This run uses the IHP SG13G2 PDK with a modified .lib file. The gates' delay, capacitance and power values were changed, so the results differ from those of the original IHP SG13G2. The other PDK files (.lef, .gds, wire RC) are unchanged.

==> src/rtl/sigma_lsu_if.sv <==
`default_nettype none
// ============================================================================
//  Module      : sigma_lsu_if
//  Description : Bundle of EX request, data-memory bus and writeback response
//                signals around the SigmaCore load/store unit.
//  Revision    : 1.0 - initial release
// ============================================================================
interface sigma_lsu_if;
  // EX stage request
  logic        req_valid;
  logic        req_ready;
  logic        req_we;
  logic [2:0]  req_funct3;
  logic [31:0] req_addr;
  logic [31:0] req_wdata;
  logic [4:0]  req_rd;
  // data-memory bus
  logic        mem_req;
  logic        mem_we;
  logic [31:0] mem_addr;
  logic [3:0]  mem_be;
  logic [31:0] mem_wdata;
  logic        mem_gnt;
  logic        mem_rvalid;
  logic [31:0] mem_rdata;
  // writeback response
  logic        rsp_valid;
  logic [31:0] rsp_rdata;
  logic [4:0]  rsp_rd;
  logic        rsp_wb;
  logic        rsp_misaligned;
  logic        rsp_bus_err;

  // LSU side
  modport slave (
    input  req_valid, req_we, req_funct3, req_addr, req_wdata, req_rd,
    output req_ready,
    output mem_req, mem_we, mem_addr, mem_be, mem_wdata,
    input  mem_gnt, mem_rvalid, mem_rdata,
    output rsp_valid, rsp_rdata, rsp_rd, rsp_wb, rsp_misaligned, rsp_bus_err
  );

  // EX stage / memory / writeback side
  modport master (
    output req_valid, req_we, req_funct3, req_addr, req_wdata, req_rd,
    input  req_ready,
    input  mem_req, mem_we, mem_addr, mem_be, mem_wdata,
    output mem_gnt, mem_rvalid, mem_rdata,
    input  rsp_valid, rsp_rdata, rsp_rd, rsp_wb, rsp_misaligned, rsp_bus_err
  );
endinterface
`default_nettype wire

==> src/rtl/sigma_lsu.sv <==
`default_nettype none
// ============================================================================
//  Module      : sigma_lsu
//  Description : Load/store unit. One request/grant/response bus transaction
//                per op with byte-lane steering, load extension, misalignment
//                trapping and a WAIT-state timeout.
//  Revision    : 1.0 - initial release
// ============================================================================
module sigma_lsu #(
  parameter int unsigned TIMEOUT_CYCLES = 255,
  parameter int unsigned CNT_W          = 8
) (
  input  logic        clk,
  input  logic        rst_n,
  sigma_lsu_if.slave  bus
);

  typedef enum logic [1:0] {
    S_IDLE = 2'd0,
    S_REQ  = 2'd1,
    S_WAIT = 2'd2,
    S_RESP = 2'd3
  } state_e;

  localparam bit             TO_EN   = (TIMEOUT_CYCLES != 0);
  localparam logic [CNT_W-1:0] TO_LAST = CNT_W'(TO_EN ? TIMEOUT_CYCLES - 1 : 0);

  state_e            state_q, state_d;
  logic [CNT_W-1:0]  cnt_q, cnt_d;
  logic              we_q;
  logic [2:0]        funct3_q;
  logic [31:0]       addr_q;
  logic [31:0]       wdata_q;
  logic [4:0]        rd_q;
  logic [31:0]       rsp_rdata_q;
  logic [4:0]        rsp_rd_q;
  logic              rsp_wb_q;
  logic              rsp_mis_q;
  logic              rsp_err_q;

  logic              w_illegal;
  logic              w_accept;
  logic              w_fin_ok;
  logic              w_fin_err;
  logic [3:0]        w_be;
  logic [31:0]       w_wdata;
  logic [31:0]       w_shifted;
  logic [31:0]       w_ext;
  logic              w_in_req;

  // Decode the incoming op for alignment faults and unsupported funct3 codes.
  always_comb begin
    w_illegal = 1'b1;
    case (bus.req_funct3)
      3'b000:  w_illegal = 1'b0;
      3'b001:  w_illegal = bus.req_addr[0];
      3'b010:  w_illegal = |bus.req_addr[1:0];
      3'b100:  w_illegal = bus.req_we;
      3'b101:  w_illegal = bus.req_we | bus.req_addr[0];
      default: w_illegal = 1'b1;
    endcase
  end

  // Byte-lane enables and lane-replicated store data for the latched op.
  always_comb begin
    w_be    = 4'b1111;
    w_wdata = wdata_q;
    case (funct3_q[1:0])
      2'b00: begin
        w_be    = 4'b0001 << addr_q[1:0];
        w_wdata = {4{wdata_q[7:0]}};
      end
      2'b01: begin
        w_be    = 4'b0011 << addr_q[1:0];
        w_wdata = {2{wdata_q[15:0]}};
      end
      default: begin
        w_be    = 4'b1111;
        w_wdata = wdata_q;
      end
    endcase
  end

  // Move the addressed lane to bit 0 and sign/zero extend it.
  always_comb begin
    w_shifted = bus.mem_rdata >> {addr_q[1:0], 3'b000};
    w_ext     = bus.mem_rdata;
    case (funct3_q)
      3'b000:  w_ext = {{24{w_shifted[7]}}, w_shifted[7:0]};
      3'b100:  w_ext = {24'h0, w_shifted[7:0]};
      3'b001:  w_ext = {{16{w_shifted[15]}}, w_shifted[15:0]};
      3'b101:  w_ext = {16'h0, w_shifted[15:0]};
      default: w_ext = bus.mem_rdata;
    endcase
  end

  // Next-state logic, WAIT timeout counter and completion strobes.
  always_comb begin
    state_d   = state_q;
    cnt_d     = cnt_q;
    w_accept  = 1'b0;
    w_fin_ok  = 1'b0;
    w_fin_err = 1'b0;
    case (state_q)
      S_IDLE: begin
        if (bus.req_valid) begin
          w_accept = 1'b1;
          state_d  = w_illegal ? S_RESP : S_REQ;
        end
      end
      S_REQ: begin
        if (bus.mem_gnt) begin
          state_d = S_WAIT;
          cnt_d   = '0;
        end
      end
      S_WAIT: begin
        // A response arriving on the last allowed cycle still wins.
        if (bus.mem_rvalid) begin
          state_d  = S_RESP;
          w_fin_ok = 1'b1;
        end else if (TO_EN && (cnt_q == TO_LAST)) begin
          state_d   = S_RESP;
          w_fin_err = 1'b1;
        end else begin
          cnt_d = cnt_q + 1'b1;
        end
      end
      S_RESP:  state_d = S_IDLE;
      default: state_d = S_IDLE;
    endcase
  end

  // State and counter registers; reset abandons any op in flight.
  always_ff @(posedge clk or negedge rst_n) begin
    if (!rst_n) begin
      state_q <= S_IDLE;
      cnt_q   <= '0;
    end else begin
      state_q <= state_d;
      cnt_q   <= cnt_d;
    end
  end

  // Latch the op on accept and build the response record on completion.
  always_ff @(posedge clk or negedge rst_n) begin
    if (!rst_n) begin
      we_q        <= 1'b0;
      funct3_q    <= 3'b000;
      addr_q      <= '0;
      wdata_q     <= '0;
      rd_q        <= '0;
      rsp_rdata_q <= '0;
      rsp_rd_q    <= '0;
      rsp_wb_q    <= 1'b0;
      rsp_mis_q   <= 1'b0;
      rsp_err_q   <= 1'b0;
    end else begin
      if (w_accept) begin
        we_q      <= bus.req_we;
        funct3_q  <= bus.req_funct3;
        addr_q    <= bus.req_addr;
        wdata_q   <= bus.req_wdata;
        rd_q      <= bus.req_rd;
        rsp_mis_q <= w_illegal;
        rsp_err_q <= 1'b0;
        if (w_illegal) begin
          rsp_rdata_q <= '0;
          rsp_rd_q    <= bus.req_rd;
          rsp_wb_q    <= 1'b0;
        end
      end
      if (w_fin_ok) begin
        rsp_rdata_q <= we_q ? 32'h0 : w_ext;
        rsp_rd_q    <= rd_q;
        rsp_wb_q    <= ~we_q & (rd_q != 5'd0);
      end
      if (w_fin_err) begin
        rsp_rdata_q <= '0;
        rsp_rd_q    <= rd_q;
        rsp_wb_q    <= 1'b0;
        rsp_err_q   <= 1'b1;
      end
    end
  end

  // Bus fields are only driven while the request is outstanding.
  assign w_in_req           = (state_q == S_REQ);
  assign bus.req_ready      = (state_q == S_IDLE);
  assign bus.mem_req        = w_in_req;
  assign bus.mem_we         = w_in_req & we_q;
  assign bus.mem_addr       = w_in_req ? {addr_q[31:2], 2'b00} : 32'h0;
  assign bus.mem_be         = w_in_req ? w_be : 4'b0000;
  assign bus.mem_wdata      = w_in_req ? w_wdata : 32'h0;
  assign bus.rsp_valid      = (state_q == S_RESP);
  assign bus.rsp_rdata      = rsp_rdata_q;
  assign bus.rsp_rd         = rsp_rd_q;
  assign bus.rsp_wb         = rsp_wb_q;
  assign bus.rsp_misaligned = rsp_mis_q;
  assign bus.rsp_bus_err    = rsp_err_q;

endmodule
`default_nettype wire

==> src/flat_wrapper.sv <==
// flat-port wrapper written by rule: the top's interface ports become plain ports
module sigma_lsu_flat 
#(
  parameter int unsigned TIMEOUT_CYCLES = 255,
  parameter int unsigned CNT_W          = 8
)
  (clk, rst_n, bus_req_valid, bus_req_we, bus_req_funct3, bus_req_addr, bus_req_wdata, bus_req_rd, bus_req_ready, bus_mem_req, bus_mem_we, bus_mem_addr, bus_mem_be, bus_mem_wdata, bus_mem_gnt, bus_mem_rvalid, bus_mem_rdata, bus_rsp_valid, bus_rsp_rdata, bus_rsp_rd, bus_rsp_wb, bus_rsp_misaligned, bus_rsp_bus_err);
  sigma_lsu_if bus_i ();
  input  logic clk;
  input  logic rst_n;
  input wire logic [$bits(bus_i.req_valid)-1:0] bus_req_valid;
  input wire logic [$bits(bus_i.req_we)-1:0] bus_req_we;
  input wire logic [$bits(bus_i.req_funct3)-1:0] bus_req_funct3;
  input wire logic [$bits(bus_i.req_addr)-1:0] bus_req_addr;
  input wire logic [$bits(bus_i.req_wdata)-1:0] bus_req_wdata;
  input wire logic [$bits(bus_i.req_rd)-1:0] bus_req_rd;
  output wire logic [$bits(bus_i.req_ready)-1:0] bus_req_ready;
  output wire logic [$bits(bus_i.mem_req)-1:0] bus_mem_req;
  output wire logic [$bits(bus_i.mem_we)-1:0] bus_mem_we;
  output wire logic [$bits(bus_i.mem_addr)-1:0] bus_mem_addr;
  output wire logic [$bits(bus_i.mem_be)-1:0] bus_mem_be;
  output wire logic [$bits(bus_i.mem_wdata)-1:0] bus_mem_wdata;
  input wire logic [$bits(bus_i.mem_gnt)-1:0] bus_mem_gnt;
  input wire logic [$bits(bus_i.mem_rvalid)-1:0] bus_mem_rvalid;
  input wire logic [$bits(bus_i.mem_rdata)-1:0] bus_mem_rdata;
  output wire logic [$bits(bus_i.rsp_valid)-1:0] bus_rsp_valid;
  output wire logic [$bits(bus_i.rsp_rdata)-1:0] bus_rsp_rdata;
  output wire logic [$bits(bus_i.rsp_rd)-1:0] bus_rsp_rd;
  output wire logic [$bits(bus_i.rsp_wb)-1:0] bus_rsp_wb;
  output wire logic [$bits(bus_i.rsp_misaligned)-1:0] bus_rsp_misaligned;
  output wire logic [$bits(bus_i.rsp_bus_err)-1:0] bus_rsp_bus_err;
  assign bus_i.req_valid = bus_req_valid;
  assign bus_i.req_we = bus_req_we;
  assign bus_i.req_funct3 = bus_req_funct3;
  assign bus_i.req_addr = bus_req_addr;
  assign bus_i.req_wdata = bus_req_wdata;
  assign bus_i.req_rd = bus_req_rd;
  assign bus_req_ready = bus_i.req_ready;
  assign bus_mem_req = bus_i.mem_req;
  assign bus_mem_we = bus_i.mem_we;
  assign bus_mem_addr = bus_i.mem_addr;
  assign bus_mem_be = bus_i.mem_be;
  assign bus_mem_wdata = bus_i.mem_wdata;
  assign bus_i.mem_gnt = bus_mem_gnt;
  assign bus_i.mem_rvalid = bus_mem_rvalid;
  assign bus_i.mem_rdata = bus_mem_rdata;
  assign bus_rsp_valid = bus_i.rsp_valid;
  assign bus_rsp_rdata = bus_i.rsp_rdata;
  assign bus_rsp_rd = bus_i.rsp_rd;
  assign bus_rsp_wb = bus_i.rsp_wb;
  assign bus_rsp_misaligned = bus_i.rsp_misaligned;
  assign bus_rsp_bus_err = bus_i.rsp_bus_err;
  sigma_lsu #(.TIMEOUT_CYCLES(TIMEOUT_CYCLES), .CNT_W(CNT_W)) u_core (.clk(clk), .rst_n(rst_n), .bus(bus_i));
endmodule
==> config.mk <==
export PLATFORM = ihp-sg13g2
export DESIGN_NAME = sigma_lsu_flat
export DESIGN_NICKNAME = d
export VERILOG_FILES = /design/src/rtl/sigma_lsu_if.sv /design/src/rtl/sigma_lsu.sv /design/src/flat_wrapper.sv
export SDC_FILE = /design/constraint.sdc
export NUM_CORES = 1
export LEC_CHECK = 0
export ABC_AREA = 0
export BUFFER_PORTS_ARGS = -buffer_cell sg13g2_buf_2
export CELL_PAD_IN_SITES_DETAIL_PLACEMENT = 0
export CELL_PAD_IN_SITES_GLOBAL_PLACEMENT = 2
export CORE_MARGIN = 20
export CORE_UTILIZATION = 34
export CTS_BUF_LIST = sg13g2_buf_4 sg13g2_buf_8
export DETAILED_ROUTE_END_ITERATION = 10
export LIB_FILES = /design/modified/sg13g2_stdcell_typ_1p20V_25C.lib
export PLACE_DENSITY_LB_ADDON = 0.2
export SYNTH_ARGS = -nofsm -noshare
export SYNTH_HDL_FRONTEND = slang
export SYNTH_SLANG_ARGS = --single-unit
==> constraint.sdc <==
create_clock -name clk -period 1.4 [get_ports clk]
set_input_delay 0.28 -clock clk [delete_from_list [all_inputs] [get_ports clk]]
set_output_delay 0.28 -clock clk [all_outputs]
set_load 0.02 [all_outputs]
==> ihp-sg13g2_excerpts/config.mk <==
# Excerpt of ihp-sg13g2/config.mk
# A value set with ?= is a default, which the design's own settings replace.
export DONT_USE_CELLS += \
sg13g2_lgcp_1 \
sg13g2_sighold \
sg13g2_slgcp_1 \
sg13g2_dfrbp_2
export CORE_MARGIN ?= 17.5
export PLACE_DENSITY ?= 0.65
export MIN_ROUTING_LAYER    ?= Metal2
export MAX_ROUTING_LAYER    ?= Metal5
==> ihp-sg13g2_excerpts/tech.lef <==
# Excerpt of ihp-sg13g2/lef/sg13g2_tech.lef
LAYER Metal1
  TYPE ROUTING ;
  DIRECTION HORIZONTAL ;
  PITCH 0.42 ;
  WIDTH 0.16 ;
END Metal1
LAYER Metal2
  TYPE ROUTING ;
  DIRECTION VERTICAL ;
  PITCH 0.48 ;
  WIDTH 0.20 ;
END Metal2
LAYER Metal3
  TYPE ROUTING ;
  DIRECTION HORIZONTAL ;
  PITCH 0.42 ;
  WIDTH 0.20 ;
END Metal3
LAYER Metal4
  TYPE ROUTING ;
  DIRECTION VERTICAL ;
  PITCH 0.48 ;
  WIDTH 0.20 ;
END Metal4
LAYER Metal5
  TYPE ROUTING ;
  DIRECTION HORIZONTAL ;
  PITCH 0.42 ;
  WIDTH 0.20 ;
END Metal5
# Excerpt of ihp-sg13g2/lef/sg13g2_stdcell.lef
SITE CoreSite
  CLASS CORE ;
  SIZE 0.48 BY 3.78 ;
END CoreSite
==> ihp-sg13g2_excerpts/setRC.tcl <==
# Excerpt of ihp-sg13g2/setRC.tcl
# Resistance in kohm and capacitance in pF, per um of wire. Final timing uses extracted values instead.
set_layer_rc -layer Metal2 -resistance 2.53519E-03 -capacitance 1.69121E-04
set_layer_rc -layer Metal3 -resistance 1.54329E-03 -capacitance 1.82832E-04
set_layer_rc -layer Metal4 -resistance 6.31424E-04 -capacitance 1.66454E-04
set_layer_rc -layer Metal5 -resistance 6.84051E-04 -capacitance 8.57431E-05
set_wire_rc -signal -resistance 2.07259E-03 -capacitance 1.73072E-04
set_wire_rc -clock -resistance 2.48603E-03 -capacitance 1.44812E-04
==> ihp-sg13g2_excerpts/modified/cells.lib <==
/* modified .lib: these are not the original PDK's values */
/* An excerpt, not the whole library; the values are the modified ones that the flow read. It holds,
   for a selection of cell families, the type with the most instances after synthesis of run 1. Some
   cells of the worst setup path after synthesis of run 1 are included. Some of that path's arcs
   have their delay table, with only the index points near the path's slews and loads. The other
   tables are samples, cut to their first index points. Other cells, attributes and tables are
   omitted. */
/* /design/modified/sg13g2_stdcell_typ_1p20V_25C.lib (modified) */
library (sg13g2_stdcell_typ_1p20V_25C) {
  delay_model : table_lookup;
  capacitive_load_unit (1,pf);
  leakage_power_unit : "1pW";
  time_unit : "1ns";
  voltage_unit : "1V";
  input_threshold_pct_fall : 50;
  input_threshold_pct_rise : 50;
  nom_voltage : 1.2;
  output_threshold_pct_fall : 50;
  output_threshold_pct_rise : 50;
  slew_lower_threshold_pct_fall : 20;
  slew_lower_threshold_pct_rise : 20;
  slew_upper_threshold_pct_fall : 80;
  slew_upper_threshold_pct_rise : 80;
  power_lut_template (POWER_7x7ds1) {
    variable_1 : input_transition_time;
    variable_2 : total_output_net_capacitance;
  }
  lu_table_template (TIMING_DELAY_7x7ds1) {
    variable_1 : input_net_transition;
    variable_2 : total_output_net_capacitance;
  }
  power_lut_template (passive_POWER_7x1ds1) {
    variable_1 : input_transition_time;
  }
  cell (sg13g2_a21oi_1) {
    area : 9.072;
    cell_leakage_power : 76.6996;
    pin (Y) {
      direction : "output";
      function : "!((A1*A2)+B1)";
      max_capacitance : 0.3;
      timing () {
        related_pin : "A2";
        timing_sense : negative_unate;
        timing_type : combinational;
        cell_rise (TIMING_DELAY_7x7ds1) {
          index_1 ("0.0186, 0.0966");
          index_2 ("0.001, 0.0234");
          values ( \
            "0.0642862, 0.218148", \
            "0.0972557, 0.256975" \
          );
        }
      }
    }
    pin (A1) {
      direction : "input";
      capacitance : 0.0037674;
    }
    pin (A2) {
      direction : "input";
      capacitance : 0.00381186;
    }
    pin (B1) {
      direction : "input";
      capacitance : 0.00359786;
    }
  }
  cell (sg13g2_and2_1) {
    area : 9.072;
    cell_leakage_power : 81.1899;
    pin (X) {
      direction : "output";
      function : "(A*B)";
      max_capacitance : 0.3;
      timing () {
        related_pin : "A";
        timing_sense : positive_unate;
        timing_type : combinational;
        cell_rise (TIMING_DELAY_7x7ds1) {
          index_1 ("0.0186, 0.0966, 0.174");
          index_2 ("0.001, 0.0234");
          values ( \
            "0.0662975, 0.135082", \
            "0.0984872, 0.168245", \
            "0.119611, 0.190195" \
          );
        }
      }
    }
    pin (A) {
      direction : "input";
      capacitance : 0.00254256;
    }
    pin (B) {
      direction : "input";
      capacitance : 0.00253612;
    }
  }
  cell (sg13g2_buf_1) {
    area : 7.2576;
    cell_leakage_power : 55.1585;
    pin (X) {
      direction : "output";
      function : "A";
      max_capacitance : 0.3;
      timing () {
        related_pin : "A";
        timing_sense : positive_unate;
        timing_type : combinational;
        cell_rise (TIMING_DELAY_7x7ds1) {
          index_1 ("0.0186, 0.0966, 0.174, 0.3294");
          index_2 ("0.0234, 0.039, 0.0648");
          values ( \
            "0.0853331, 0.117579, 0.170806", \
            "0.110429, 0.142727, 0.195871", \
            "0.126376, 0.158614, 0.211846", \
            "0.150001, 0.182178, 0.23517" \
          );
        }
      }
    }
    pin (A) {
      direction : "input";
      capacitance : 0.00242183;
    }
  }
  cell (sg13g2_dfrbpq_1) {
    area : 48.9888;
    cell_leakage_power : 239.943;
    pin (Q) {
      direction : "output";
      function : "IQ";
      max_capacitance : 0.3;
      timing () {
        related_pin : "CLK";
        timing_sense : non_unate;
        timing_type : rising_edge;
        cell_rise (TIMING_DELAY_7x7ds1) {
          index_1 ("0.0186, 0.0966");
          index_2 ("0.001, 0.0234, 0.039");
          values ( \
            "0.112545, 0.15952, 0.190708", \
            "0.139596, 0.186985, 0.218256" \
          );
        }
      }
    }
    pin (CLK) {
      direction : "input";
      capacitance : 0.00329592;
      internal_power () {
        rise_power (passive_POWER_7x1ds1) {
          index_1 ("0.0186, 0.0966, 0.174");
          values ( \
            "0.00994212, 0.00959445, 0.00961821" \
          );
        }
      }
    }
    pin (D) {
      direction : "input";
      capacitance : 0.00168935;
    }
    pin (RESET_B) {
      direction : "input";
      capacitance : 0.00605313;
    }
    ff (IQ,IQN) {
      clear : "RESET_B'";
      clocked_on : "CLK";
      next_state : "D";
    }
  }
  cell (sg13g2_inv_1) {
    area : 5.4432;
    cell_leakage_power : 37.8019;
    pin (Y) {
      direction : "output";
      function : "!(A)";
      max_capacitance : 0.3;
      timing () {
        related_pin : "A";
        timing_sense : negative_unate;
        timing_type : combinational;
        cell_rise (TIMING_DELAY_7x7ds1) {
          index_1 ("0.0186, 0.0966");
          index_2 ("0.001, 0.0234, 0.039");
          values ( \
            "0.0203591, 0.0840479, 0.126856", \
            "0.0394351, 0.126105, 0.170619" \
          );
        }
      }
    }
    pin (A) {
      direction : "input";
      capacitance : 0.00301082;
    }
  }
  cell (sg13g2_mux2_1) {
    area : 18.144;
    cell_leakage_power : 155.194;
    pin (X) {
      direction : "output";
      function : "(!S*A0)+(S*A1)";
      max_capacitance : 0.3;
      timing () {
        related_pin : "A0";
        timing_sense : positive_unate;
        timing_type : combinational;
        cell_rise (TIMING_DELAY_7x7ds1) {
          index_1 ("0.0186, 0.0966, 0.174");
          index_2 ("0.001, 0.0234");
          values ( \
            "0.0863164, 0.163473", \
            "0.125117, 0.202637", \
            "0.151521, 0.230016" \
          );
        }
      }
      internal_power () {
        related_pin : "S";
        rise_power (POWER_7x7ds1) {
          index_1 ("0.0186, 0.0966, 0.174");
          index_2 ("0.001, 0.0234");
          values ( \
            "0.00989368, 0.0103085", \
            "0.00979412, 0.0101879", \
            "0.00976011, 0.0100768" \
          );
        }
      }
    }
    pin (A0) {
      direction : "input";
      capacitance : 0.00375374;
    }
    pin (A1) {
      direction : "input";
      capacitance : 0.00389422;
    }
    pin (S) {
      direction : "input";
      capacitance : 0.00681792;
    }
  }
  cell (sg13g2_nand2_1) {
    area : 7.2576;
    cell_leakage_power : 38.9979;
    pin (Y) {
      direction : "output";
      function : "!(A*B)";
      max_capacitance : 0.3;
      timing () {
        related_pin : "A";
        timing_sense : negative_unate;
        timing_type : combinational;
        cell_rise (TIMING_DELAY_7x7ds1) {
          index_1 ("0.0186, 0.0966");
          index_2 ("0.001, 0.0234, 0.039");
          values ( \
            "0.0238539, 0.0912033, 0.136601", \
            "0.0458909, 0.135989, 0.183006" \
          );
        }
      }
      internal_power () {
        related_pin : "B";
        rise_power (POWER_7x7ds1) {
          index_1 ("0.0186, 0.0966");
          index_2 ("0.001, 0.0234");
          values ( \
            "0.00235932, 0.00253777", \
            "0.00217481, 0.00237313" \
          );
        }
      }
    }
    pin (A) {
      direction : "input";
      capacitance : 0.0026262;
    }
    pin (B) {
      direction : "input";
      capacitance : 0.00271009;
    }
  }
  cell (sg13g2_nor2_1) {
    area : 7.2576;
    cell_leakage_power : 75.4604;
    pin (Y) {
      direction : "output";
      function : "!(A+B)";
      max_capacitance : 0.3;
      timing () {
        related_pin : "A";
        timing_sense : negative_unate;
        timing_type : combinational;
        cell_rise (TIMING_DELAY_7x7ds1) {
          index_1 ("0.0186, 0.0966, 0.174");
          index_2 ("0.001, 0.0234");
          values ( \
            "0.0331388, 0.136604", \
            "0.0518324, 0.161192", \
            "0.0619897, 0.182645" \
          );
        }
      }
    }
    pin (A) {
      direction : "input";
      capacitance : 0.00340556;
    }
    pin (B) {
      direction : "input";
      capacitance : 0.00326935;
    }
  }
  cell (sg13g2_o21ai_1) {
    area : 9.072;
    cell_leakage_power : 96.2464;
    pin (Y) {
      direction : "output";
      function : "!((A1+A2)*B1)";
      max_capacitance : 0.3;
      timing () {
        related_pin : "A1";
        timing_sense : negative_unate;
        timing_type : combinational;
        cell_fall (TIMING_DELAY_7x7ds1) {
          index_1 ("0.0186, 0.0966, 0.174");
          index_2 ("0.001, 0.0234");
          values ( \
            "0.0514404, 0.156936", \
            "0.0812655, 0.195976", \
            "0.0997735, 0.228991" \
          );
        }
      }
    }
    pin (A1) {
      direction : "input";
      capacitance : 0.00438302;
    }
    pin (A2) {
      direction : "input";
      capacitance : 0.00434278;
    }
    pin (B1) {
      direction : "input";
      capacitance : 0.00417252;
    }
  }
  cell (sg13g2_or2_1) {
    area : 9.072;
    cell_leakage_power : 104.554;
    pin (X) {
      direction : "output";
      function : "(A+B)";
      max_capacitance : 0.3;
      timing () {
        related_pin : "A";
        timing_sense : positive_unate;
        timing_type : combinational;
        cell_rise (TIMING_DELAY_7x7ds1) {
          index_1 ("0.0186, 0.0966");
          index_2 ("0.001, 0.0234");
          values ( \
            "0.0411477, 0.0893089", \
            "0.0682772, 0.11682" \
          );
        }
      }
    }
    pin (A) {
      direction : "input";
      capacitance : 0.00244406;
    }
    pin (B) {
      direction : "input";
      capacitance : 0.00227415;
    }
  }
  cell (sg13g2_tielo) {
    area : 7.2576;
    cell_leakage_power : 26.6101;
    pin (L_LO) {
      direction : "output";
      function : "0";
    }
  }
}
# results with the modified .lib
Use of the excerpt's cells after synthesis of run 1
- instances and area (cell type ; number ; area of all instances (um^2)):
    dfrbpq_1 ; 123 ; 6025.6
    mux2_1 ; 85 ; 1542.2
    nand2_1 ; 78 ; 566.1
    and2_1 ; 60 ; 544.3
    o21ai_1 ; 51 ; 462.7
    a21oi_1 ; 50 ; 453.6
    buf_1 ; 38 ; 275.8
    nor2_1 ; 25 ; 181.4
    inv_1 ; 18 ; 98.0
    or2_1 ; 4 ; 36.3
    tielo ; 1 ; 7.3
    other types (22) ; 123 ; 1307.4
    all cells ; 656 ; 11500.6

Worst setup path after synthesis of run 1, arc by arc
No wires, ideal clock.
- path kind: reg-to-output
- clock arrival at the launching flip-flop: 0.0000 ns
- arc by arc (cell type ; pins ; transitions ; input slew (ns) ; fanout ; load capacitance (pF) ; arc delay (ns) ; output arrival (ns)):
    dfrbpq_1 ; CLK -> Q ; rise -> rise ; 0.0000 ; 1 ; 0.0024 ; 0.1091 ; 0.1091
    buf_1 ; A -> X ; rise -> rise ; 0.0164 ; 7 ; 0.0265 ; 0.0911 ; 0.2002
    buf_1 ; A -> X ; rise -> rise ; 0.0860 ; 10 ; 0.0561 ; 0.1746 ; 0.3748
    buf_1 ; A -> X ; rise -> rise ; 0.1745 ; 10 ; 0.0297 ; 0.1395 ; 0.5142
    o21ai_1 ; A1 -> Y ; rise -> fall ; 0.0962 ; 1 ; 0.0038 ; 0.0952 ; 0.6095
    a21oi_1 ; A2 -> Y ; fall -> rise ; 0.0583 ; 1 ; 0.0200 ; 0.2141 ; 0.8235
- data arrival time: 0.8235 ns
- required time: 1.1200 ns
- slack: 0.2965 ns

# results with the modified .lib
==> impl_metrics.py, run 1 <==
metrics = {
    "outcome": {
        "status": "complete, but fails checks",
        "violations": "fanout limit",
    },
    "sta": {
        "maxSlewViolCount": 0,
        "slew_headroom_pct": 81.5,
        "finalSetupTns_ns": 0,
        "drv_fanout": 1,
        "grt_setup_unrepaired": "yes",
        "hold_viol": 0,
        "fin_ws_ns": 0.0242,
        "fin_crit_ns": 1.38,
        "min_period_over_period_pct": 98.3,
        "setup_viol": 0,
        "worstMarginPinSlew_ns": 0.463,
        "fin_skew_ns": 0.00467,
        "fmax_mhz": 727,
    },
    "global_route": {
        "antenna_found_initial": 0,
        "grt.overflow.total": 0,
        "grt_pass1_wl_um": 47400,
        "grt_max_degree": 17,
        "track_usage_pct": 8.37,
        "grt_pass1_vias": 6328,
    },
    "synth": {
        "synth_warnings": 1,
        "synth-seq-cells": 123,
        "ys_seq_area_share_pct": 52.4,
        "ys.flop_type": "dfrbpq_1",
        "syn_area_sq_um": 11500,
        "syn_area_per_cell_sq_um": 17.5,
        "syn_inst": 656,
        "synth_cell_types": 33,
    },
    "power": {
        "ir_worst_vdd_mv": 18.3,
        "p_comb_share_pct": 35.2,
        "power_mw": 17.1,
        "swShare_pct": 31.6,
        "p_int_mw": 11.7,
        "seqPwrFrac_pct": 41.7,
        "power-per-cell-area_nw_per_um2": 1140,
        "power.switching_mw": 5.41,
        "leakage_nw": 562,
        "clockPowerShare_pct": 23.1,
    },
    "drt": {
        "drt_iter0_markers": 227,
        "dr.pass1.iters": 5,
        "drt_wl_total_um": 31900,
        "via_count": 5680,
        "vias_per_cell": 5.84,
        "ant_nets": 0,
        "routedWlPerCell_um": 32.8,
        "route.detailed.drc": 0,
    },
    "floorplanning": {
        "num_rows": 47,
        "ios": 222,
        "die_area_sq_um": 50100,
        "core_area_sq_um": 32600,
        "chipWidth_um": 224,
        "start_util_pct": 35.3,
        "nWellTaps": 0,
        "die_h_um": 224,
    },
    "layout": {
        "drive_above_1_share_pct": 31.7,
        "final_cell_mix": "buf_2 (237), dfrbpq_1 (122), mux2_1 (85)",
        "synthToLayoutAreaGrowth_pct": 31.0,
        "finalNonFillerCells": 972,
        "nFillCells": 2010,
        "final_nets": 1079,
        "final_core_util_pct": 46.2,
        "antenna_cells": 0,
        "mostFrequentLayoutCell": "buf_2",
    },
    "clock_network": {
        "clkTransAtPathRegs_ns": 0.02,
        "clockBufferDepth": 3,
        "insertion_delay_ns": 0.22,
        "cts_tree": "done",
        "cts_num_sinks": 123,
        "ctsHoldBuffers": 0,
        "root_buffer": "buf_8",
        "cts_buffers": 49,
        "cts_htree_levels": 5,
    },
    "hold_path": {
        "hp-class": "input pin to flip-flop",
    },
    "placement": {
        "dp_cells": 916,
        "post-dp-hpwl_um": 25900,
        "dp_slack_ns": 0.0272,
        "place_congestion": 0.595,
        "port_buffers": 219,
    },
    "setup_path": {
        "end_kind": "primary output",
        "crit_type": "flip-flop to primary output",
        "required_ns": 1.12,
        "cp_max_fo": 7,
        "cp.arrival_ns": 1.10,
        "worstSetupStartpointType": "flip-flop",
    },
    "run": {
        "maxCapViolCount": 0,
    },
}
[worst max-delay path, cell delays in order (launching register included)]
cell and delay (ns):
dfrbpq_1 0.12, buf_1 0.09, nand2b_1 0.12, buf_2 0.07
buf_1 0.11, buf_1 0.11, a21oi_1 0.15, buf_2 0.11
[final timing paths]
kind,slack [ns],endpoint,from,cells after the start
max,0.02,bus_mem_wdata[23],u_core.state_q[1],7
min,0.23,u_core.wdata_q[26],bus_req_wdata[26],2
max reg2reg,0.10,u_core.bus.rsp_rdata[27],u_core.addr_q[0],6
min reg2reg,0.24,u_core.bus.rsp_rdata[6],u_core.bus.rsp_rdata[6],2
max in group asynchronous,0.73,u_core.bus.rsp_rdata[13],rst_n,4
min in group asynchronous,0.36,u_core.bus.rsp_bus_err,rst_n,2
[through the flow]
stage / hold slack (ns) / cell area [sq um]
after floorplan: 0.232 / 11500
after global placement: 0.230 / 13800
after detailed placement: 0.239 / 13800
after CTS: 0.213 / 15000
after global routing: 0.207 / 15100
final: 0.234 / 15100
[synthesized netlist by cell type (8+ instances only)]
| library cell | n | area (sq um) |
|---|---|---|
| a21oi_1 | 50 | 454 |
| a22oi_1 | 22 | 239 |
| and2_1 | 60 | 544 |
| buf_1 | 38 | 276 |
| buf_2 | 12 | 109 |
| dfrbpq_1 | 123 | 6030 |
| inv_1 | 18 | 98.0 |
| mux2_1 | 85 | 1540 |
| nand2_1 | 78 | 566 |
| nand2b_1 | 8 | 72.6 |
| nand3_1 | 43 | 390 |
| nor2_1 | 25 | 181 |
| nor2b_1 | 13 | 118 |
| o21ai_1 | 51 | 463 |
[power by group through the flow]
stage          registers, mW  logic, mW  clock network, mW
2_1_floorplan           7.06       3.85                  0
3_3_place_gp            7.15       5.95                  0
3_5_place_dp            7.17       6.01                  0
4_1_cts                 7.17       6.04               3.99
5_1_grt                 7.33       6.57               4.18
6_report                7.14       6.03               3.95
[kinds of logic after synthesis]
| group | after synthesis | share of synthesized area, % |
|---|---|---|
| simple gates | 245 | 18.2 |
| compound gates | 128 | 10.6 |
| flops | 123 | 52.4 |
| mux | 86 | 13.7 |
| buf+inv | 73 | 4.99 |
| other cells | 1 | 0.0631 |
[state kept, by name, summed over array words and instances, names as in the netlist]
name and count:
u_core.bus.rsp_rdata 32, u_core.funct3_q 3, u_core.rd_q 5, u_core.cnt_q 8
u_core.addr_q 32, u_core.bus.rsp_wb 1, u_core.bus.rsp_rd 5, u_core.wdata_q 32
u_core.bus.rsp_bus_err 1, u_core.we_q 1, u_core.bus.rsp_misaligned 1, u_core.state_q 2
[layout make-up]
type                            count  area, sq um  area share, %
Inverter                           18          103          0.686
Sequential cell                   123         6030           40.0
Multi-Input combinational cell    459         4930           32.7
Clock inverter                      5         27.2          0.181
Clock buffer                       49         1160           7.67
Tie cell                            2         14.5         0.0964
Timing Repair Buffer              316         2810           18.7
[repair_timing]
| action | 4_1_cts | 5_1_grt |
|---|---|---|
| setup buffers | 2 | 0 |
| setup endpoints to repair | 36 | 48 |
| endpoints found under the hold margin | 0 | 0 |
| pin swaps | 0 | 0 |
| resized for setup | 0 | 16 |
[layer usage]
metal,routed length [um],GRT usage [%],part of all wire [%]
Metal2,16400,19.7,52
Metal3,15200,14.3,48
Metal4,274,0,0.86
Metal5,0,0,0
Power figures use the tool's default switching activity.
==> run 2: changes to the inputs <==
- SETUP_SLACK_MARGIN: not set -> 0.3
# results with the modified .lib
==> run 2 against run 1 <==
The run still ends with fanout limit unresolved. Critical path depth increased by 6. Maximum frequency increased by 19%. Register-to-register slack improved by 0.15 ns. Clock power hardly changed. Cell area up 9.2%. Clock skew rose by 0.0074 ns. Sequential share of layout area down 3.2 points. Setup slack improved by 0.22 ns. Critical path type is now flip-flop to flip-flop. Largest power group is now combinational logic. Highest routed layer unchanged.
==> impl_metrics.py, run 2 (synthesis gave the netlist of run 1 again) <==
metrics = {
    "outcome": {
        "status": "complete, but fails checks",
        "violations": "fanout limit",
    },
    "layout": {
        "finalInstanceArea_sq_um": 16400,
        "antenna_cells": 0,
        "multi_input_area_sq_um": 5150,
        "synthToLayoutAreaGrowth_pct": 43.0,
        "final_nets": 1146,
        "drive_above_1_share_pct": 40.0,
        "final_cell_mix": "buf_2 (247), dfrbpq_1 (112), buf_1 (97)",
        "mostFrequentLayoutCell": "buf_2",
        "register_area_sq_um": 6050,
        "nFillCells": 1906,
        "finalNonFillerCells": 1039,
    },
    "hold_path": {
        "hp-class": "input pin to flip-flop",
    },
    "clock_network": {
        "cts_htree_levels": 5,
        "cts_buffers": 49,
        "clockBufferDepth": 3,
        "clkTransAtPathRegs_ns": 0.02,
        "cts_tree": "done",
        "root_buffer": "buf_8",
        "insertion_delay_ns": 0.22,
        "cts_num_sinks": 123,
        "ctsHoldBuffers": 0,
    },
    "drt": {
        "route.detailed.drc": 0,
        "via_count": 5942,
        "vias_per_cell": 5.72,
        "dr.pass1.iters": 4,
        "drt_iter0_markers": 298,
        "drt_wl_total_um": 32800,
        "routedWlPerCell_um": 31.6,
        "ant_nets": 0,
    },
    "power": {
        "seqPwrFrac_pct": 38.3,
        "p_comb_share_pct": 40.5,
        "swShare_pct": 31.5,
        "p_int_mw": 12.7,
        "ir_worst_vdd_mv": 13.2,
        "clockPowerShare_pct": 21.1,
        "power.switching_mw": 5.85,
        "leakage_nw": 540,
        "power-per-cell-area_nw_per_um2": 1130,
    },
    "setup_path": {
        "end_kind": "flip-flop",
        "worstSetupStartpointType": "flip-flop",
        "cp_max_fo": 4,
        "required_ns": 1.53,
        "crit_type": "flip-flop to flip-flop",
        "cp.arrival_ns": 1.28,
    },
    "floorplanning": {
        "die_area_sq_um": 50100,
        "ios": 222,
        "core_area_sq_um": 32600,
        "num_rows": 47,
        "nWellTaps": 0,
        "start_util_pct": 35.3,
        "die_h_um": 224,
        "chipWidth_um": 224,
    },
    "placement": {
        "place_congestion": 0.587,
        "post-dp-hpwl_um": 25700,
        "dp_cells": 917,
        "placed_area_sq_um": 13800,
        "port_buffers": 219,
    },
    "sta": {
        "fin_skew_ns": 0.0120,
        "worstMarginPinSlew_ns": 0.216,
        "min_period_over_period_pct": 82.4,
        "slew_headroom_pct": 91.4,
        "grt_setup_unrepaired": "yes",
        "setup_viol": 0,
        "fin_crit_ns": 1.15,
        "hold_viol": 0,
        "maxSlewViolCount": 0,
        "fmax_mhz": 867,
        "finalSetupTns_ns": 0,
        "drv_fanout": 1,
    },
    "run": {
        "maxCapViolCount": 0,
    },
    "global_route": {
        "grt.overflow.total": 0,
        "track_usage_pct": 8.49,
        "grt_pass1_wl_um": 48300,
        "grt_pass1_vias": 6402,
        "antenna_found_initial": 0,
        "grt_max_degree": 17,
    },
}
[run 2: cell count changes in the layout (fill, tap and decap cells not counted), moves of 8 or more]
cell | previous run | this run
buf_1 | 72 | 97
nand2_1 | 78 | 53
nand2_2 | 0 | 25
a21oi_1 | 45 | 24
a21oi_2 | 7 | 28
buf_8 | 53 | 68
buf_2 | 237 | 247
dfrbpq_1 | 122 | 112
dfrbpq_2 | 1 | 11
buf_4 | 3 | 12
buf_16 | 0 | 8
[run 2: final timing paths]
path | slack (ns) | start | depth (start not counted) | end
setup / recovery | 0.25 | u_core.cnt_q[3] | 13 | u_core.bus.rsp_bus_err
hold / removal | 0.23 | bus_req_addr[15] | 2 | u_core.addr_q[15]
setup reg to reg | 0.25 | u_core.cnt_q[3] | 13 | u_core.bus.rsp_bus_err
hold reg to reg | 0.24 | u_core.bus.rsp_rdata[4] | 2 | u_core.bus.rsp_rdata[4]
max in group asynchronous | 0.72 | rst_n | 3 | u_core.bus.rsp_rdata[0]
min in group asynchronous | 0.25 | rst_n | 1 | u_core.addr_q[27]
[run 2: worst max-delay path, cell delays in order, from the launching register on]
cell and delay (ns):
dfrbpq_2 0.14, and4_2 0.19, and4_2 0.18, buf_1 0.06
buf_1 0.06, buf_1 0.05, buf_1 0.05, buf_1 0.05
buf_1 0.05, buf_1 0.05, buf_1 0.04, buf_1 0.05
a22oi_1 0.06, inv_1 0.05
[run 2: layer usage]
metal   vias to the layer above  global-route usage [%]  share of wire (%)  wire length [um]
Metal2                     2743                    20.2                 52             17200
Metal3                       82                    14.3                 46             15100
Metal1                     3117                       -                  -                 -
Metal5                        -                       0                  0                 0
Metal4                        0                  0.0869                1.5               502
[run 2: through the flow]
| stage | hold WS, ns | power (mW) | worst slack [ns] | util [%] |
|---|---|---|---|---|
| 2_1_floorplan | 0.232 | 10.9 | 0.303 | - |
| 3_3_place_gp | 0.231 | 13.1 | 0.143 | 42.3 |
| 3_5_place_dp | 0.237 | 13.2 | 0.150 | 42.3 |
| 4_1_cts | 0.212 | 18.4 | 0.253 | 49.1 |
| 5_1_grt | 0.197 | 19.6 | 0.199 | 50.5 |
| 6_report | 0.233 | 18.6 | 0.247 | 50.5 |
[run 2: power by group through the flow]
stage / Sequential [mW] / Clock (mW) / Combinational, mW
6_report: 7.12 / 3.93 / 7.53
5_1_grt: 7.30 / 4.16 / 8.11
4_1_cts: 7.15 / 3.96 / 7.27
3_5_place_dp: 7.17 / 0 / 5.98
3_3_place_gp: 7.15 / 0 / 5.94
2_1_floorplan: 7.06 / 0 / 3.86
[run 2: cell type report]
class	instances	area share (%)
repair buffers	383	23.9
inverters	18	0.739
clock buffers	49	7.03
multi-input cells	459	31.3
flip-flops and latches	123	36.8
clock inverters	5	0.166
tie cells	2	0.0883
[run 2: repair_timing]
item,CTS,global route
setup endpoints to repair,124,124
endpoints found under the hold margin,0,0
cloned,0,0
setup buffers,33,35
pin swaps,34,25
resized for setup,125,34
==> run 3: changes to the inputs <==
- clock period: 1.4 -> 1.1 ns (I/O delays scaled with it)
# results with the modified .lib
==> run 3 against run 2 <==
The flow still finishes with violations (fanout limit). Cell area rose by 9.2%. Routed wire length rose by 3.6%. Clock skew fell by 0.0088 ns. Sequential power rose by 29%. Non-clock buffer count did not move. First-iteration DRC count rose by 20%. Clock power rose by 29%.
==> impl_metrics.py, run 3 (synthesis gave the netlist of run 1 again) <==
metrics = {
    "setup_path": {
        "crit_type": "flip-flop to primary output",
        "cp_max_fo": 6,
        "rr_worst_depth": 9,
        "end_kind": "primary output",
        "cp.arrival_ns": 0.86,
        "path_cells": "buf_8 > mux2_1 > nand2_2 > a21oi_2 > buf_2",
        "worstSetupStartpointType": "flip-flop",
        "cp_slowest_stage_delay_ns": 0.17,
        "cpMaxStageDelayCell": "dfrbpq_2",
        "required_ns": 0.88,
    },
    "sta": {
        "fin_hold_ws_ns": 0.175,
        "fin_crit_ns": 1.08,
        "grt_setup_unrepaired": "yes",
        "finalSetupTns_ns": 0,
        "fin_skew_ns": 0.00327,
        "worstMarginPinSlew_ns": 0.209,
        "min_period_over_period_pct": 98.0,
        "maxSlewViolCount": 0,
        "setup_viol": 0,
        "drv_fanout": 1,
        "fin_ws_ns": 0.0224,
        "hold_viol": 0,
        "fmax_mhz": 928,
        "slew_headroom_pct": 91.7,
    },
    "global_route": {
        "track_usage_pct": 8.91,
        "grt_pass1_vias": 6624,
        "grt_max_degree": 17,
        "grt_pass1_wl_um": 50500,
        "antenna_found_initial": 0,
        "grt.overflow.total": 0,
    },
    "drt": {
        "ant_nets": 0,
        "drt_wl_total_um": 34000,
        "drt_iter0_markers": 359,
        "via_count": 6121,
        "routedWlPerCell_um": 32.7,
        "route.detailed.drc": 0,
        "dr.pass1.iters": 4,
        "vias_per_cell": 5.89,
    },
    "layout": {
        "final_cell_mix": "buf_2 (232), dfrbpq_1 (113), buf_8 (94)",
        "final_nets": 1146,
        "synthToLayoutAreaGrowth_pct": 56.1,
        "antenna_cells": 0,
        "mostFrequentLayoutCell": "buf_2",
        "finalInstanceArea_sq_um": 18000,
        "drive_above_1_share_pct": 46.5,
        "final_core_util_pct": 55.1,
        "finalNonFillerCells": 1040,
    },
    "power": {
        "ir_worst_vdd_mv": 21.1,
        "power_mw": 25.7,
        "power-per-cell-area_nw_per_um2": 1430,
        "leakage_nw": 523,
    },
    "clock_network": {
        "cts_buffers": 49,
        "root_buffer": "buf_8",
        "clkTransAtPathRegs_ns": 0.02,
        "ctsHoldBuffers": 0,
        "cts_htree_levels": 5,
        "cts_num_sinks": 123,
        "cts_tree": "done",
        "clockBufferDepth": 3,
        "insertion_delay_ns": 0.22,
    },
    "floorplanning": {
        "die_h_um": 224,
        "num_rows": 47,
        "start_util_pct": 35.3,
        "core_area_sq_um": 32600,
        "nWellTaps": 0,
        "die_area_sq_um": 50100,
        "ios": 222,
        "chipWidth_um": 224,
    },
    "placement": {
        "place_congestion": 0.605,
        "port_buffers": 219,
        "dp_slack_ns": -0.0880,
        "post-dp-hpwl_um": 26300,
        "placed_area_sq_um": 14200,
        "dp_cells": 930,
    },
    "outcome": {
        "violations": "fanout limit",
        "status": "complete, but fails checks",
    },
    "run": {
        "maxCapViolCount": 0,
    },
    "hold_path": {
        "hold-path-cell-count": 2,
        "hp-class": "input pin to flip-flop",
    },
}
## run 3: cell count changes in the layout (fill, tap and decap cells not counted), moves of 9 or more
cell     before  now
a21oi_2      28   38
buf_2       247  232
buf_1        97   60
a21oi_1      24   14
buf_16        8   34
and2_1       60   51
and2_2        1   10
buf_8        68   94
## run 3: final timing paths
kind                                              start                      end  slack, ns
worst max-delay path                 u_core.funct3_q[0]        bus_mem_wdata[25]       0.02
max in group asynchronous                         rst_n     u_core.bus.rsp_rd[2]       0.54
min in group asynchronous                         rst_n           u_core.rd_q[0]       0.22
worst max register to register         u_core.addr_q[0]  u_core.bus.rsp_rdata[4]       0.09
worst min register to register  u_core.bus.rsp_rdata[2]  u_core.bus.rsp_rdata[2]       0.24
worst min-delay path                  bus_req_wdata[15]       u_core.wdata_q[15]       0.17
## run 3: critical path, delay by kind of cell, from the launching register on
kind	cells	cell delay (ns)
compound gates	1	0.08
flops	1	0.17
mux	1	0.17
buf+inv	2	0.16
simple gates	1	0.06
## run 3: power by group
group	switching, mW	internal [mW]	total, mW
sequential	1.09	8.06	9.15
clock	1.72	3.34	5.06
combinational	5.13	6.37	11.5
## run 3: layer usage
layer	part of all wire [%]	wire, um	track usage, %
Metal5	0	0	0
Metal4	2.0	695	0
Metal3	47	16000	14.9
Metal2	51	17300	21.4
## run 3: cell type report
| type | count | area, sq um |
|---|---|---|
| Inverter | 18 | 123 |
| Clock buffer | 49 | 1160 |
| Fill cell | 1760 | 14600 |
| Multi-Input combinational cell | 459 | 5270 |
| Sequential cell | 123 | 6040 |
| Timing Repair Buffer | 383 | 5320 |
| Clock inverter | 6 | 32.7 |
| Tie cell | 2 | 14.5 |
## run 3: timing repair
action | CTS | global route
pin swaps | 60 | 37
setup buffers | 32 | 23
hold endpoints to repair | 0 | 0
gates resized for setup | 213 | 49
cloned | 0 | 0
setup endpoints to repair | 192 | 192
